**src/rtl/inst_fetch.sv**
```systemverilog
// Instruction-fetch stage: drives the ROM PC, tracks the PC held in the ROM output register, hands (inst, pc, valid) to decode.
// Optional zero-decode jump predecode is enabled by defining INST_FETCH_JUMP_PREDECODE_EN.
module inst_fetch #(
  parameter int                    DATA_WIDTH = 32,
  parameter logic [DATA_WIDTH-1:0] RESET_PC   = '0
) (
  input  logic                  clk,
  input  logic                  rst_n,
  output logic [DATA_WIDTH-1:0] rom_pc,
  input  logic [DATA_WIDTH-1:0] rom_inst,
  input  logic                  stall,
  input  logic                  redirect_en,
  input  logic [DATA_WIDTH-1:0] redirect_pc,
  output logic [DATA_WIDTH-1:0] if_inst,
  output logic [DATA_WIDTH-1:0] if_pc,
  output logic                  if_valid,
  output logic [31:0]           fetch_cnt
);

  typedef enum logic {BOOT = 1'b0, RUN = 1'b1} state_t;

  state_t                  state_q, state_d;
  logic [DATA_WIDTH-1:0]   pc_next_q, pc_next_d;
  logic [DATA_WIDTH-1:0]   pc_q;
  logic [31:0]             fetch_cnt_q, fetch_cnt_d;
  logic                    v_q;
  logic                    jump_hit;
  logic [DATA_WIDTH-1:0]   jump_tgt;

  assign v_q = (state_q == RUN);

`ifdef INST_FETCH_JUMP_PREDECODE_EN
  // J is recognised straight off the ROM output so the target is fetched with a single bubble.
  assign jump_hit = v_q & ~stall & ~redirect_en & (rom_inst[31:26] == 6'b000001);
  assign jump_tgt = {pc_q[DATA_WIDTH-1:28], rom_inst[25:0], 2'b00};
`else
  assign jump_hit = 1'b0;
  assign jump_tgt = pc_next_q;
`endif

  always_comb begin
    state_d     = RUN;
    rom_pc      = pc_next_q;
    pc_next_d   = pc_next_q;
    fetch_cnt_d = fetch_cnt_q;
    if (redirect_en)   rom_pc = redirect_pc;
    else if (stall)    rom_pc = pc_q;
    else if (jump_hit) rom_pc = jump_tgt;
    if (!stall || redirect_en) pc_next_d = rom_pc + DATA_WIDTH'(4);
    if (if_valid && !stall)    fetch_cnt_d = fetch_cnt_q + 32'd1;
  end

  assign if_inst   = rom_inst;
  assign if_pc     = pc_q;
  assign if_valid  = v_q & ~redirect_en & ~jump_hit;
  assign fetch_cnt = fetch_cnt_q;

  always_ff @(posedge clk or negedge rst_n) begin
    if (!rst_n) begin
      state_q     <= BOOT;
      pc_next_q   <= RESET_PC;
      pc_q        <= '0;
      fetch_cnt_q <= '0;
    end else begin
      state_q     <= state_d;
      pc_next_q   <= pc_next_d;
      pc_q        <= rom_pc;
      fetch_cnt_q <= fetch_cnt_d;
    end
  end

endmodule

```
**config.mk**
```make
export PLATFORM = ihp-sg13g2
export DESIGN_NAME = inst_fetch
export DESIGN_NICKNAME = d
export VERILOG_FILES = /design/src/rtl/inst_fetch.sv
export SDC_FILE = /design/constraint.sdc
export NUM_CORES = 1
export LEC_CHECK = 0
export BUFFER_PORTS_ARGS = -buffer_cell sg13g2_buf_2
export CAP_MARGIN = 5
export CORE_ASPECT_RATIO = 1.2
export CORE_MARGIN = 17
export CORE_UTILIZATION = 50
export CTS_CLUSTER_DIAMETER = 150
export DETAILED_ROUTE_END_ITERATION = 6
export PLACE_DENSITY = 0.92
export SYNTH_ARGS = -nofsm -noshare
export SYNTH_HDL_FRONTEND = slang
export SYNTH_SLANG_ARGS = --single-unit
```
**constraint.sdc**
```tcl
create_clock -name clk -period 1.87 [get_ports clk]
set_input_delay 0.2805 -clock clk [delete_from_list [all_inputs] [get_ports clk]]
set_output_delay 0.2805 -clock clk [all_outputs]
set_load 0.02 [all_outputs]
```
**ihp-sg13g2_excerpts/config.mk**
```make
# Some lines of ihp-sg13g2/config.mk
# A value set with ?= is a default, which the design's own settings replace.
export DONT_USE_CELLS += \
sg13g2_lgcp_1 \
sg13g2_sighold \
sg13g2_slgcp_1 \
sg13g2_dfrbp_2
export MIN_ROUTING_LAYER    ?= Metal2
export MAX_ROUTING_LAYER    ?= Metal5
```
**ihp-sg13g2_excerpts/tech.lef**
```lef
# Some lines of ihp-sg13g2/lef/sg13g2_tech.lef
LAYER Metal2
  TYPE ROUTING ;
  DIRECTION VERTICAL ;
  PITCH 0.48 ;
  WIDTH 0.20 ;
END Metal2
LAYER Metal3
  TYPE ROUTING ;
  DIRECTION HORIZONTAL ;
  PITCH 0.42 ;
  WIDTH 0.20 ;
END Metal3
LAYER Metal4
  TYPE ROUTING ;
  DIRECTION VERTICAL ;
  PITCH 0.48 ;
  WIDTH 0.20 ;
END Metal4
LAYER Metal5
  TYPE ROUTING ;
  DIRECTION HORIZONTAL ;
  PITCH 0.42 ;
  WIDTH 0.20 ;
END Metal5
# Some lines of ihp-sg13g2/lef/sg13g2_stdcell.lef
SITE CoreSite
  CLASS CORE ;
  SIZE 0.48 BY 3.78 ;
END CoreSite
```
**ihp-sg13g2_excerpts/setRC.tcl**
```tcl
# Some lines of ihp-sg13g2/setRC.tcl
# Resistance in kohm and capacitance in pF, per um of wire. Final timing uses extracted values instead.
set_layer_rc -layer Metal2 -resistance 2.53519E-03 -capacitance 1.69121E-04
set_layer_rc -layer Metal3 -resistance 1.54329E-03 -capacitance 1.82832E-04
set_layer_rc -layer Metal4 -resistance 6.31424E-04 -capacitance 1.66454E-04
set_layer_rc -layer Metal5 -resistance 6.84051E-04 -capacitance 8.57431E-05
set_wire_rc -signal -resistance 2.07259E-03 -capacitance 1.73072E-04
set_wire_rc -clock -resistance 2.48603E-03 -capacitance 1.44812E-04
```
**ihp-sg13g2_excerpts/cells.lib**
```liberty
/* An excerpt, not the whole library; the values are those that the flow read. Cells: for some kinds
   of gate, the type with the most total area after synthesis of the first run. It also covers part
   of the worst setup path after layout of the first run. Some of that path's arcs have their delay
   table, in full. The other tables are samples, cut to their first index points. Everything else is
   left out. */
/* ihp-sg13g2/lib/sg13g2_stdcell_typ_1p20V_25C.lib */
library (sg13g2_stdcell_typ_1p20V_25C) {
  delay_model : table_lookup;
  capacitive_load_unit (1,pf);
  leakage_power_unit : "1pW";
  time_unit : "1ns";
  voltage_unit : "1V";
  nom_temperature : 25;
  nom_voltage : 1.2;
  operating_conditions (sg13g2_stdcell_typ_1p20V_25C) {
    process : 1;
    temperature : 25;
    voltage : 1.2;
  }
  lu_table_template (TIMING_DELAY_7x7ds1) {
    variable_1 : input_net_transition;
    variable_2 : total_output_net_capacitance;
  }
  power_lut_template (passive_POWER_7x1ds1) {
    variable_1 : input_transition_time;
  }
  cell (sg13g2_a21oi_1) {
    area : 9.072;
    cell_leakage_power : 114.477;
    pin (Y) {
      direction : "output";
      function : "!((A1*A2)+B1)";
      timing () {
        related_pin : "A2";
        timing_sense : negative_unate;
        timing_type : combinational;
        cell_fall (TIMING_DELAY_7x7ds1) {
          index_1 ("0.0186, 0.0966, 0.174, 0.3294, 0.6408, 1.263, 2.5074");
          index_2 ("0.001, 0.0234, 0.039, 0.0648, 0.108, 0.18, 0.3");
          values ( \
            "0.0437264, 0.138243, 0.202253, 0.307777, 0.484323, 0.777835, 1.26719", \
            "0.0725252, 0.175583, 0.240124, 0.345771, 0.522307, 0.816419, 1.30523", \
            "0.0914559, 0.207923, 0.275062, 0.381905, 0.558629, 0.85247, 1.34211", \
            "0.117786, 0.261257, 0.336195, 0.449849, 0.629933, 0.924408, 1.41415", \
            "0.153592, 0.344823, 0.436272, 0.566693, 0.762833, 1.06775, 1.55973", \
            "0.200996, 0.46861, 0.587389, 0.752247, 0.983912, 1.32493, 1.84301", \
            "0.265774, 0.637842, 0.805929, 1.027, 1.32473, 1.73945, 2.33171" \
          );
        }
      }
    }
    pin (A1) {
      direction : "input";
      capacitance : 0.00301392;
      rise_capacitance : 0.00298592;
      fall_capacitance : 0.00304192;
    }
    pin (A2) {
      direction : "input";
      capacitance : 0.00304949;
      rise_capacitance : 0.00309582;
      fall_capacitance : 0.00300316;
    }
    pin (B1) {
      direction : "input";
      capacitance : 0.00287829;
      rise_capacitance : 0.0029488;
      fall_capacitance : 0.00280779;
    }
  }
  cell (sg13g2_buf_1) {
    area : 7.2576;
    cell_leakage_power : 110.317;
    pin (X) {
      direction : "output";
      function : "A";
      timing () {
        related_pin : "A";
        timing_sense : positive_unate;
        timing_type : combinational;
        cell_rise (TIMING_DELAY_7x7ds1) {
          index_1 ("0.0186, 0.0966, 0.174, 0.3294, 0.6408, 1.263, 2.5074");
          index_2 ("0.001, 0.0234, 0.039, 0.0648, 0.108, 0.18, 0.3");
          values ( \
            "0.0497009, 0.115315, 0.158891, 0.230819, 0.350969, 0.551218, 0.884669", \
            "0.0829743, 0.149228, 0.192875, 0.26469, 0.385024, 0.585176, 0.91895", \
            "0.103788, 0.170779, 0.214343, 0.286279, 0.406452, 0.606907, 0.940268", \
            "0.132908, 0.202704, 0.246186, 0.317797, 0.437829, 0.63809, 0.971759", \
            "0.172056, 0.249008, 0.292117, 0.363637, 0.483223, 0.683356, 1.01661", \
            "0.224761, 0.315172, 0.358203, 0.429152, 0.5489, 0.747993, 1.08054", \
            "0.295565, 0.406667, 0.45348, 0.525325, 0.64542, 0.845755, 1.1786" \
          );
        }
      }
    }
    pin (A) {
      direction : "input";
      capacitance : 0.00226339;
      rise_capacitance : 0.00229273;
      fall_capacitance : 0.00223405;
    }
  }
  cell (sg13g2_dfrbpq_1) {
    area : 48.9888;
    cell_leakage_power : 510.516;
    pin (Q) {
      direction : "output";
      function : "IQ";
    }
    pin (CLK) {
      direction : "input";
      capacitance : 0.00276968;
      rise_capacitance : 0.00296935;
      fall_capacitance : 0.00253673;
      internal_power () {
        rise_power (passive_POWER_7x1ds1) {
          index_1 ("0.0186, 0.0966, 0.174");
          values ( \
            "0.0110468, 0.0106605, 0.0106869" \
          );
        }
      }
    }
    pin (D) {
      direction : "input";
      capacitance : 0.00141962;
      rise_capacitance : 0.00140953;
      fall_capacitance : 0.00142972;
    }
    pin (RESET_B) {
      direction : "input";
      capacitance : 0.00508666;
      rise_capacitance : 0.00509659;
      fall_capacitance : 0.00507838;
    }
    ff (IQ,IQN) {
      clear : "RESET_B'";
      clocked_on : "CLK";
      next_state : "D";
    }
  }
  cell (sg13g2_mux2_1) {
    area : 18.144;
    cell_leakage_power : 246.339;
    pin (X) {
      direction : "output";
      function : "(!S*A0)+(S*A1)";
      timing () {
        related_pin : "A0";
        timing_sense : positive_unate;
        timing_type : combinational;
        cell_rise (TIMING_DELAY_7x7ds1) {
          index_1 ("0.0186, 0.0966, 0.174, 0.3294, 0.6408, 1.263, 2.5074");
          index_2 ("0.001, 0.0234, 0.039, 0.0648, 0.108, 0.18, 0.3");
          values ( \
            "0.0777625, 0.147273, 0.190965, 0.26268, 0.382368, 0.581847, 0.913768", \
            "0.112718, 0.182556, 0.226343, 0.298075, 0.417865, 0.617136, 0.948978", \
            "0.136505, 0.207222, 0.25115, 0.32316, 0.442973, 0.642231, 0.974335", \
            "0.170835, 0.242963, 0.286643, 0.35909, 0.479003, 0.678387, 1.01013", \
            "0.218396, 0.296652, 0.339802, 0.411553, 0.53116, 0.730301, 1.06282", \
            "0.278558, 0.370748, 0.41202, 0.483438, 0.602774, 0.802315, 1.13396", \
            "0.350312, 0.463567, 0.511556, 0.583101, 0.703297, 0.902573, 1.23461" \
          );
        }
      }
    }
    pin (A0) {
      direction : "input";
      capacitance : 0.00278055;
      rise_capacitance : 0.00282301;
      fall_capacitance : 0.00273808;
    }
    pin (A1) {
      direction : "input";
      capacitance : 0.00288461;
      rise_capacitance : 0.0029269;
      fall_capacitance : 0.00284232;
    }
    pin (S) {
      direction : "input";
      capacitance : 0.00505031;
      rise_capacitance : 0.00509659;
      fall_capacitance : 0.00500403;
    }
  }
  cell (sg13g2_xnor2_1) {
    area : 14.5152;
    cell_leakage_power : 194.767;
    pin (Y) {
      direction : "output";
      function : "!(A^B)";
    }
    pin (A) {
      direction : "input";
      capacitance : 0.00562179;
      rise_capacitance : 0.00565498;
      fall_capacitance : 0.0055886;
    }
    pin (B) {
      direction : "input";
      capacitance : 0.00508831;
      rise_capacitance : 0.00510961;
      fall_capacitance : 0.00506701;
    }
  }
}
```
; Cells and area after synthesis of the first run, for the excerpt's cell types
[synth_cell_usage]
columns = cell_type, count, area_um2
row1 = dfrbpq_1, 97, 4751.9
row2 = mux2_1, 43, 780.2
row3 = xnor2_1, 43, 624.2
row4 = buf_1, 42, 304.8
row5 = a21oi_1, 32, 290.3
row6 = types not in the excerpt (23), 233, 2268.0
row7 = total, 490, 9019.4

; Worst setup path after layout of the first run, arc by arc
; Extracted parasitics: loads include the wires, and delays are computed at the effective capacitance, not at the whole load.
[layout_launch]
path_type = flip-flop to flip-flop
launch_clock_arrival_ns = 0.2960
[layout_arcs]
columns = cell_type, arc, edge_in_out, input_wire_delay_ns, in_slew_ns, load_pF, arc_delay_ns
row1 = dfrbpq_1, CLK to Q, rise to rise, 0.0000, 0.0286, 0.0076, 0.1802
row2 = mux2_1, A0 to X, rise to rise, 0.0001, 0.0409, 0.0059, 0.1031
row3 = o21ai_1, A2 to Y, rise to fall, 0.0000, 0.0421, 0.0080, 0.0769
row4 = nor4_1, A to Y, fall to rise, 0.0001, 0.0682, 0.0087, 0.2242
row5 = buf_1, A to X, rise to rise, 0.0001, 0.2016, 0.0155, 0.1525
row6 = nand4_1, B to Y, rise to fall, 0.0002, 0.0741, 0.0068, 0.1365
row7 = buf_4, A to X, fall to fall, 0.0001, 0.1213, 0.0370, 0.1328
row8 = buf_4, A to X, fall to fall, 0.0012, 0.0444, 0.0291, 0.0942
row9 = nor4_1, C to Y, fall to rise, 0.0003, 0.0363, 0.0115, 0.2280
row10 = xnor2_1, B to Y, rise to rise, 0.0002, 0.2437, 0.0071, 0.1543
row11 = a21oi_1, A2 to Y, rise to fall, 0.0001, 0.1189, 0.0046, 0.0953
[layout_capture]
t_arrival_ns = 1.8767
t_required_ns = 2.0335
slack_ns = 0.1568

==> flow_summary.yaml, run 1 <==
final_layout:
  final_design_area_no_fill_sq_mm: 0.0112
  area_growth_pct: 24.1
  fin_util_pct: 63.9
  nets: 734
  antenna_cells: 0
  drive_gt1_share_pct: 24.7
synthesis:
  synthTopCellsByArea: "dfrbpq_1 53%, mux2_1 8.7%, xnor2_1 6.9%, buf_1 3.4%, xor2_1 3.4%"
  synth_comb_area_leader: "simple AND/OR/NAND/NOR gates"
  yosys_warnings: 1
  synth-main-ff-cell: "dfrbpq_1"
  synth_fp_nets: 558
  postSynthCellCount: 490
  ys_types: 28
  synth_area_sq_mm: 0.00902
  synthDominantCellAreaShare_pct: 52.7
  synth_xor_area_share_pct: 10.3
  synth-seq-cells: 97
  synth-compound-area-share_pct: 5.53
  synth.most_common_cell: "dfrbpq_1"
  syn_area_per_cell_sq_um: 18.4
  synth_top_cell_by_area: "dfrbpq_1"
  ys_seq_area_share_pct: 52.7
  synth_simple_gate_area_share_pct: 15.2
  synth_mux_area_share_pct: 8.65
  synthTopCellsByCount: "97 x dfrbpq_1, 43 x mux2_1, 43 x xnor2_1"
sta:
  rsz0062_at_grt: "false"
  min_period_ps: 1710
  fmax_ghz: 0.584
  holdWs_ps: 175
  slew_headroom_pct: 88.9
  setup_ws_ps: 157
  finClkSkew_ps: 10.7
  fin_crit_sh_pct: 91.6
  finalMaxSlewViolations: 0
  finalHoldViolCount: 0
  worstMarginPinSlew_ps: 278
  finalSetupViolCount: 0
  drv_fanout: 1
place:
  placed_area_sq_mm: 0.0104
  gp_congestion: 0.561
  place_ws_ps: -50.2
  hpwl_mm: 15.4
  portBuffers: 132
min_path:
  hp-class: "input port to flip-flop"
worst_setup_path:
  critPathMaxFanout: 6
  crit_type: "flip-flop to flip-flop"
  critPathArrivalTime_ps: 1880
  cp.required_ps: 2030
  startpoint_type: "flip-flop"
  endpoint_kind: "flip-flop"
cts:
  post_cts_resized: 0
  postCtsSetupBuffers: 0
  h-tree-depth: 4
  clk_latency_ps: 300
  clk_pin_slew_ps: 30
  cts-root-buf: "buf_8"
  clock_path_buffers: 2
  cts.sinks: 97
  cts_hold_buf: 0
  cts_tree: "done"
  cts_made_buffers: 17
power_and_ir_drop:
  power_leakage_nw: 488
  intPower_mw: 4.71
  p_clk_share_pct: 32.8
  p_comb_share_pct: 13.8
  p_total_mw: 5.93
  powerDensity_mw_per_mm2: 530
  netSwitchingFraction_pct: 20.6
  switching_power_mw: 1.22
  seq_power_share_pct: 53.3
  ir_drop_v: 0.00576
detailed_routing:
  dr_wl_metal4_mm: 1.35
  totalWireLength_mm: 20.0
  wire_per_inst_um: 29.4
  routed-via-count: 4133
  wl_metal3_mm: 8.26
  drt_first_iter_violations: 329
  drt_pre_antenna_iters: 5
  wl_metal2_mm: 10.4
  detail_route.vias_per_cell: 6.09
  ant_nets: 0
  drc_errors: 0
global_route:
  grt-ovfl-total: 0
  grt_pass1_wl_mm: 31.1
  grt_start_max_net_pins: 17
  grtUsageTotal_pct: 9.59
  antenna_found_initial: 0
  grt_pass1_vias: 4279
floorplanning:
  taps: 0
  die_x_um: 157
  num_rows: 38
  io_pins: 197
  die_area_sq_mm: 0.0284
  die_y_um: 181
  start_util_pct: 51.5
  coreArea_sq_mm: 0.0175
outcome:
  outcome: "finished, violations left"
  violations: "max-fanout violations"
job:
  maxCapViolations: 0
metrics by stage:
step,instances,TNS (ps)
2_1_floorplan,490,0
3_3_place_gp,647,0
3_5_place_dp,647,-69.0
4_1_cts,679,0
5_1_grt,679,0
6_report,679,0
cell usage in the layout, fill, tap and decap left out, drive strengths merged:
| cell | netlist | routed |
|---|---|---|
| buf | 56 | 230 |
| dfrbpq | 97 | 97 |
| mux2 | 43 | 43 |
| xnor2 | 43 | 43 |
| inv | 27 | 42 |
| nor2 | 38 | 38 |
| a21oi | 32 | 32 |
| o21ai | 23 | 23 |
| nand2 | 21 | 21 |
| xor2 | 21 | 21 |
| nand2b | 19 | 19 |
| nor3 | 14 | 14 |
| nand3 | 13 | 13 |
| nand4 | 11 | 11 |
| nor4 | 11 | 11 |
| and4 | 7 | 7 |
| and2 | 5 | 5 |
| nor2b | 4 | 4 |
| and3 | 2 | 2 |
| nand3b | 2 | 2 |
| tiehi | 1 | 1 |
final timing paths:
check | cells past startpoint | slack [ps] | end | from
max | 10 | 160 | jump_tgt[22] | jump_tgt[6]
min | 3 | 180 | jump_tgt[1] | redirect_pc[1]
max reg2reg | 10 | 160 | jump_tgt[22] | jump_tgt[6]
min reg2reg | 1 | 280 | fetch_cnt[31] | fetch_cnt[31]
max in group asynchronous | 3 | 1080 | jump_tgt[8] | rst_n
min in group asynchronous | 1 | 240 | if_pc[17] | rst_n
final cells by class:
| cell class | count | area (sq um) |
|---|---|---|
| clock buffers | 17 | 749 |
| clock inverters | 15 | 81.6 |
| fillers | 798 | 6320 |
| inverters | 27 | 147 |
| multi-input cells | 309 | 3580 |
| flip-flops and latches | 97 | 4750 |
| tie cells | 1 | 7.26 |
| repair buffers | 213 | 1880 |
worst max-delay path: stages (launching register included):
cell      delay, ps
dfrbpq_1        180
mux2_1          100
o21ai_1          80
nor4_1          220
buf_1           150
nand4_1         140
buf_4           130
buf_4            90
nor4_1          230
xnor2_1         150
a21oi_1         100
power groups by stage:
stage	Sequential, mW	Combinational, mW	Clock, mW
finish	3.16	0.820	1.95
global route	3.18	0.886	2.05
CTS	3.16	0.823	1.97
detailed placement	3.18	0.808	0
global placement	3.18	0.779	0
floorplan	3.23	0.429	0
cell families (layout without fill, tap and decap cells):
logic type	Yosys count	count (layout)
and+or+nand+nor	147	147
DFF	97	97
buffers and inverters	83	272
xor gates and xnor gates	64	64
AOI/OAI and AO/OA	55	55
muxes	43	43
other	1	1
per-layer routing:
metal   part of all wire [%]  GRT usage, %  vias up
Metal1                     -             -     2056
Metal2                    52          24.4     1867
Metal3                    41          14.0      208
Metal4                   6.8          1.10        2
Metal5                 0.010             0        -
state kept, by name, summed over array words and instances, names as in the netlist:
name / cells
fetch_cnt: 32
if_pc: 32
jump_tgt: 32
state_q: 1
Power figures use the tool's default switching activity.
==> run 2, diff against run 1 <==
- clock period: 1.87 -> 2 ns (I/O delays scaled with it)
==> run 2 against run 1 <==
The flow still finishes with violations (max-fanout violations). Global-route usage barely moved. Non-clock buffer count fell by 2. Die area did not move. Sequential cell count did not move. Sequential share of layout area barely moved. Hold slack improved by 22 ps. First-iteration DRC count fell by 6.1%. Highest routed layer unchanged. Final area barely moved. Total power fell by 6.4%.
==> flow_summary.yaml, run 2 (same netlist as run 1, synthesis figures left out) <==
min_path:
  whs_endpoint: "jump_tgt[1]"
  whs_path_depth: 3
  hp-start: "redirect_pc[1]"
  hp-class: "input port to flip-flop"
worst_setup_path:
  startpoint_type: "input port"
  crit_type: "input port to flip-flop"
  regToRegStartpoint: "jump_tgt[6]"
  critPathMaxFanout: 8
  endpoint_kind: "flip-flop"
  timing.rr.end: "jump_tgt[21]"
  r2r_setup_slack_ps: 250
  critPathArrivalTime_ps: 1950
  ff2ff_path_depth: 10
  cp.required_ps: 2170
power_and_ir_drop:
  switching_power_mw: 1.15
  intPower_mw: 4.40
  ir_drop_v: 0.00687
  netSwitchingFraction_pct: 20.7
  p_comb_share_pct: 13.9
  seq_power_share_pct: 53.3
  powerDensity_mw_per_mm2: 496
  p_clk_share_pct: 32.8
  p_total_mw: 5.55
  power_leakage_nw: 492
detailed_routing:
  totalWireLength_mm: 20.3
  drt_pre_antenna_iters: 5
  routed-via-count: 4206
  detail_route.vias_per_cell: 6.21
  ant_nets: 0
  drc_errors: 0
  drt_first_iter_violations: 309
  wire_per_inst_um: 30.0
global_route:
  grtUsagemetal2_pct: 24.1
  antenna_found_initial: 0
  grt_start_max_net_pins: 17
  grt_pass1_vias: 4375
  use_metal3_pct: 14.2
  grt_pass1_wl_mm: 31.2
  grtUsageTotal_pct: 9.58
  metal4_usage_pct: 0.977
  grt-ovfl-total: 0
  grt.busiest_layer: "Metal2"
floorplanning:
  die_x_um: 157
  io_pins: 197
  die_y_um: 181
  die_area_sq_mm: 0.0284
  start_util_pct: 51.5
  coreArea_sq_mm: 0.0175
  num_rows: 38
  taps: 0
final_layout:
  nets: 732
  area_growth_pct: 24.0
  drive_gt1_share_pct: 24.7
  fin_util_pct: 63.9
  stdcell_count: 677
  final_common_cell: "buf_2"
  layout_common_cells: "137 x buf_2, 97 x dfrbpq_1, 68 x buf_1"
  antenna_cells: 0
cts:
  cts_hold_buf: 0
  cts_tree: "done"
  post_cts_resized: 0
  clk_pin_slew_ps: 30
  cts-root-buf: "buf_8"
  cts_made_buffers: 17
  clk_latency_ps: 300
  h-tree-depth: 4
  clock_path_buffers: 2
  cts.sinks: 97
  postCtsSetupBuffers: 0
sta:
  finalSetupViolCount: 0
  holdWs_ps: 197
  slew_headroom_pct: 88.0
  fmax_ghz: 0.563
  finalMaxSlewViolations: 0
  rsz0062_at_grt: "false"
  finalHoldViolCount: 0
  fin_crit_sh_pct: 88.9
  worstMarginPinSlew_ps: 301
  finClkSkew_ps: 6.68
  drv_fanout: 1
  min_period_ps: 1780
  setup_ws_ps: 223
place:
  hpwl_mm: 15.5
  portBuffers: 132
  gp_congestion: 0.565
  place_ws_ps: -13.2
  dp_cells: 645
outcome:
  violations: "max-fanout violations"
  outcome: "finished, violations left"
job:
  maxCapViolations: 0
-- run 2: cell types whose count changed in the layout (fill, tap and decap cells not counted) --
| cell | delta |
|---|---|
| buf_1 | -1 |
| buf_2 | -1 |
| buf_4 | -1 |
| buf_8 | +1 |
-- run 2: through the flow --
stage	instance area [sq um]	setup TNS (ps)
3_3_place_gp	10400	0
4_1_cts	11200	0
5_1_grt	11200	0
2_1_floorplan	9020	0
3_5_place_dp	10400	-13.2
6_report	11200	0
-- run 2: worst max-delay path: stages --
cell and delay, ps:
buf_2 90, buf_8 100, buf_8 90, mux2_1 150
o21ai_1 90, nor4_1 180, nand4_1 180, buf_4 140
buf_1 130, nor4_1 210, xor2_1 180, mux2_1 130
-- run 2: cell type report --
| class | instances | area (sq um) |
|---|---|---|
| Inverter | 27 | 147 |
| Multi-Input combinational cell | 309 | 3580 |
| Fill cell | 782 | 6330 |
| Timing Repair Buffer | 211 | 1870 |
| Clock buffer | 17 | 749 |
| Sequential cell | 97 | 4750 |
| Clock inverter | 15 | 81.6 |
| Tie cell | 1 | 7.26 |
-- run 2: power by group through the flow --
stage | logic, mW | clock network, mW | registers, mW
global placement | 0.726 | 0 | 2.97
global route | 0.828 | 1.92 | 2.98
detailed placement | 0.757 | 0 | 2.98
CTS | 0.773 | 1.85 | 2.96
floorplan | 0.401 | 0 | 3.02
finish | 0.772 | 1.82 | 2.96
-- run 2: per-layer routing --
metal / wire (um) / part of all wire (%) / vias up
Metal1: - / - / 2049
Metal3: 8520 / 42 / 189
Metal2: 10600 / 52 / 1964
Metal5: 16 / 0.079 / -
Metal4: 1130 / 5.6 / 4
-- run 2: worst max path at each step --
| stage | start | endpoint | slack, ps | depth (start not counted) |
|---|---|---|---|---|
| final | stall | jump_tgt[21] | 220 | 12 |
| after global placement | stall | jump_tgt[21] | 100 | 12 |
| after global routing | jump_tgt[6] | jump_tgt[21] | 90 | 10 |
| after CTS | stall | jump_tgt[21] | 250 | 12 |
| after detailed placement | stall | jump_tgt[21] | -10 | 12 |
| after floorplan | redirect_en | fetch_cnt[28] | 220 | 10 |
==> run 3, diff against run 2 <==
- CTS_BUF_LIST: not set -> sg13g2_buf_2
- REMOVE_ABC_BUFFERS: not set -> 1
- clock period: 2 -> 1.9 ns (I/O delays scaled with it)
==> run 3 against run 2 <==
Non-clock buffer count shrank 2. The flow still finishes with violations (max-fanout violations). Global-route usage down 0.22 points. Clock power shrank 64%. Utilization decreased by 3.4 points. Via count shrank 3.5%. Sequential cell count did not move.
==> flow_summary.yaml, run 3 (same netlist as run 1, synthesis figures left out) <==
cts:
  clk_latency_ps: 360
  clk_pin_slew_ps: 70
  cts.sinks: 97
  cts_tree: "done"
  cts_made_buffers: 17
  cts_hold_buf: 0
  post_cts_resized: 0
  h-tree-depth: 4
  postCtsSetupBuffers: 0
  clock_path_buffers: 2
  cts-root-buf: "buf_2"
worst_setup_path:
  r2r_setup_slack_ps: 180
  critPathMaxFanout: 4
  startpoint_type: "flip-flop"
  crit_type: "flip-flop to flip-flop"
  regToRegStartpoint: "fetch_cnt[2]"
  critPathArrivalTime_ps: 1940
  timing.rr.end: "fetch_cnt[31]"
  ff2ff_path_depth: 9
  endpoint_kind: "flip-flop"
  cp.required_ps: 2120
outcome:
  violations: "max-fanout violations"
  outcome: "finished, violations left"
global_route:
  grtUsageTotal_pct: 9.35
  metal4_usage_pct: 0
  grt_pass1_vias: 4227
  use_metal3_pct: 14.4
  grt_pass1_wl_mm: 30.0
  grt_start_max_net_pins: 17
  grtUsagemetal2_pct: 23.1
  grt.busiest_layer: "Metal2"
  antenna_found_initial: 0
  grt-ovfl-total: 0
power_and_ir_drop:
  switching_power_mw: 1.01
  intPower_mw: 3.52
  powerDensity_mw_per_mm2: 427
  power_leakage_nw: 498
  ir_drop_v: 0.00525
  p_clk_share_pct: 14.5
  seq_power_share_pct: 68.0
  netSwitchingFraction_pct: 22.2
  p_comb_share_pct: 17.6
final_layout:
  stdcell_count: 675
  nets: 730
  nFillCells: 898
  drive_gt1_share_pct: 25.5
  layout_common_cells: "156 x buf_2, 97 x dfrbpq_1, 61 x buf_1"
  area_growth_pct: 17.4
  final_common_cell: "buf_2"
  antenna_cells: 0
sta:
  worstMarginPinSlew_ps: 268
  finalHoldViolCount: 0
  holdWs_ps: 116
  min_period_ps: 1720
  slew_headroom_pct: 89.3
  finClkSkew_ps: 16.3
  fin_crit_sh_pct: 90.3
  fin_setup_tns_ps: 0
  finalMaxSlewViolations: 0
  drv_fanout: 1
  fmax_ghz: 0.583
  finalSetupViolCount: 0
  rsz0062_at_grt: "false"
floorplanning:
  num_rows: 38
  coreArea_sq_mm: 0.0175
  die_area_sq_mm: 0.0284
  die_y_um: 181
  taps: 0
  die_x_um: 157
  io_pins: 197
  start_util_pct: 51.5
place:
  gp_congestion: 0.532
  portBuffers: 132
  dp_cells: 643
  hpwl_mm: 16.0
detailed_routing:
  drc_errors: 0
  routed-via-count: 4060
  detail_route.vias_per_cell: 6.01
  drt_first_iter_violations: 251
  wire_per_inst_um: 29.1
  totalWireLength_mm: 19.6
  ant_nets: 0
  drt_pre_antenna_iters: 4
job:
  maxCapViolations: 0
min_path:
  hp-class: "input port to flip-flop"
  whs_path_depth: 3
  whs_endpoint: "jump_tgt[0]"
  hp-start: "redirect_pc[0]"
==> run 3: cell count changes in the layout (fill, tap and decap cells not counted), sizes merged <==
cell  previous run  this run
buf            228       226
==> run 3: power groups by stage <==
stage / Sequential, mW / Combinational, mW / Clock [mW]
3_3_place_gp: 3.12 / 0.773 / 0
6_report: 3.07 / 0.795 / 0.655
5_1_grt: 3.08 / 0.864 / 0.761
2_1_floorplan: 3.17 / 0.355 / 0
3_5_place_dp: 3.13 / 0.799 / 0
4_1_cts: 3.07 / 0.803 / 0.678
==> run 3: how the worst max path moves through the flow <==
stage,from,endpoint
global route,fetch_cnt[2],fetch_cnt[31]
global placement,stall,jump_tgt[21]
CTS,fetch_cnt[2],fetch_cnt[31]
finish,fetch_cnt[2],fetch_cnt[31]
detailed placement,stall,jump_tgt[29]
floorplan,stall,jump_tgt[21]
==> run 3: area by class of cell <==
cell class                      count  area [sq um]  share of cell area, %
Multi-Input combinational cell    309          3580                   33.8
Inverter                           27           147                   1.39
Clock inverter                     15          81.6                  0.771
Clock buffer                       17           154                   1.46
Timing Repair Buffer              209          1870                   17.7
Sequential cell                    97          4750                   44.9
Tie cell                            1          7.26                 0.0685
==> run 3: layer usage <==
metal   wire length, um  vias up
Metal1                -     2047
Metal2            10400     1896
Metal3             8370       99
Metal4              535       18
Metal5              310        -
==> run 3: worst max-delay path, stage by stage (launching register included) <==
cell and delay (ps):
dfrbpq_1 250, nand2b_1 130, nor4_2 150, buf_1 140
nand4_1 110, buf_1 140, nor4_1 260, and2_1 180
and2_1 110, xor2_1 110
==> run 3: per-stage QoR <==
step           power [mW]  instance area (sq um)  utilization (%)  setup slack, ps
2_1_floorplan        3.53                   8480                -            -63.0
3_3_place_gp         3.89                  10400             59.1            -17.8
3_5_place_dp         3.93                  10400             59.1            -49.1
4_1_cts              4.55                  10600             60.5              185
5_1_grt              4.71                  10600             60.5             58.2
6_report             4.52                  10600             60.5              185
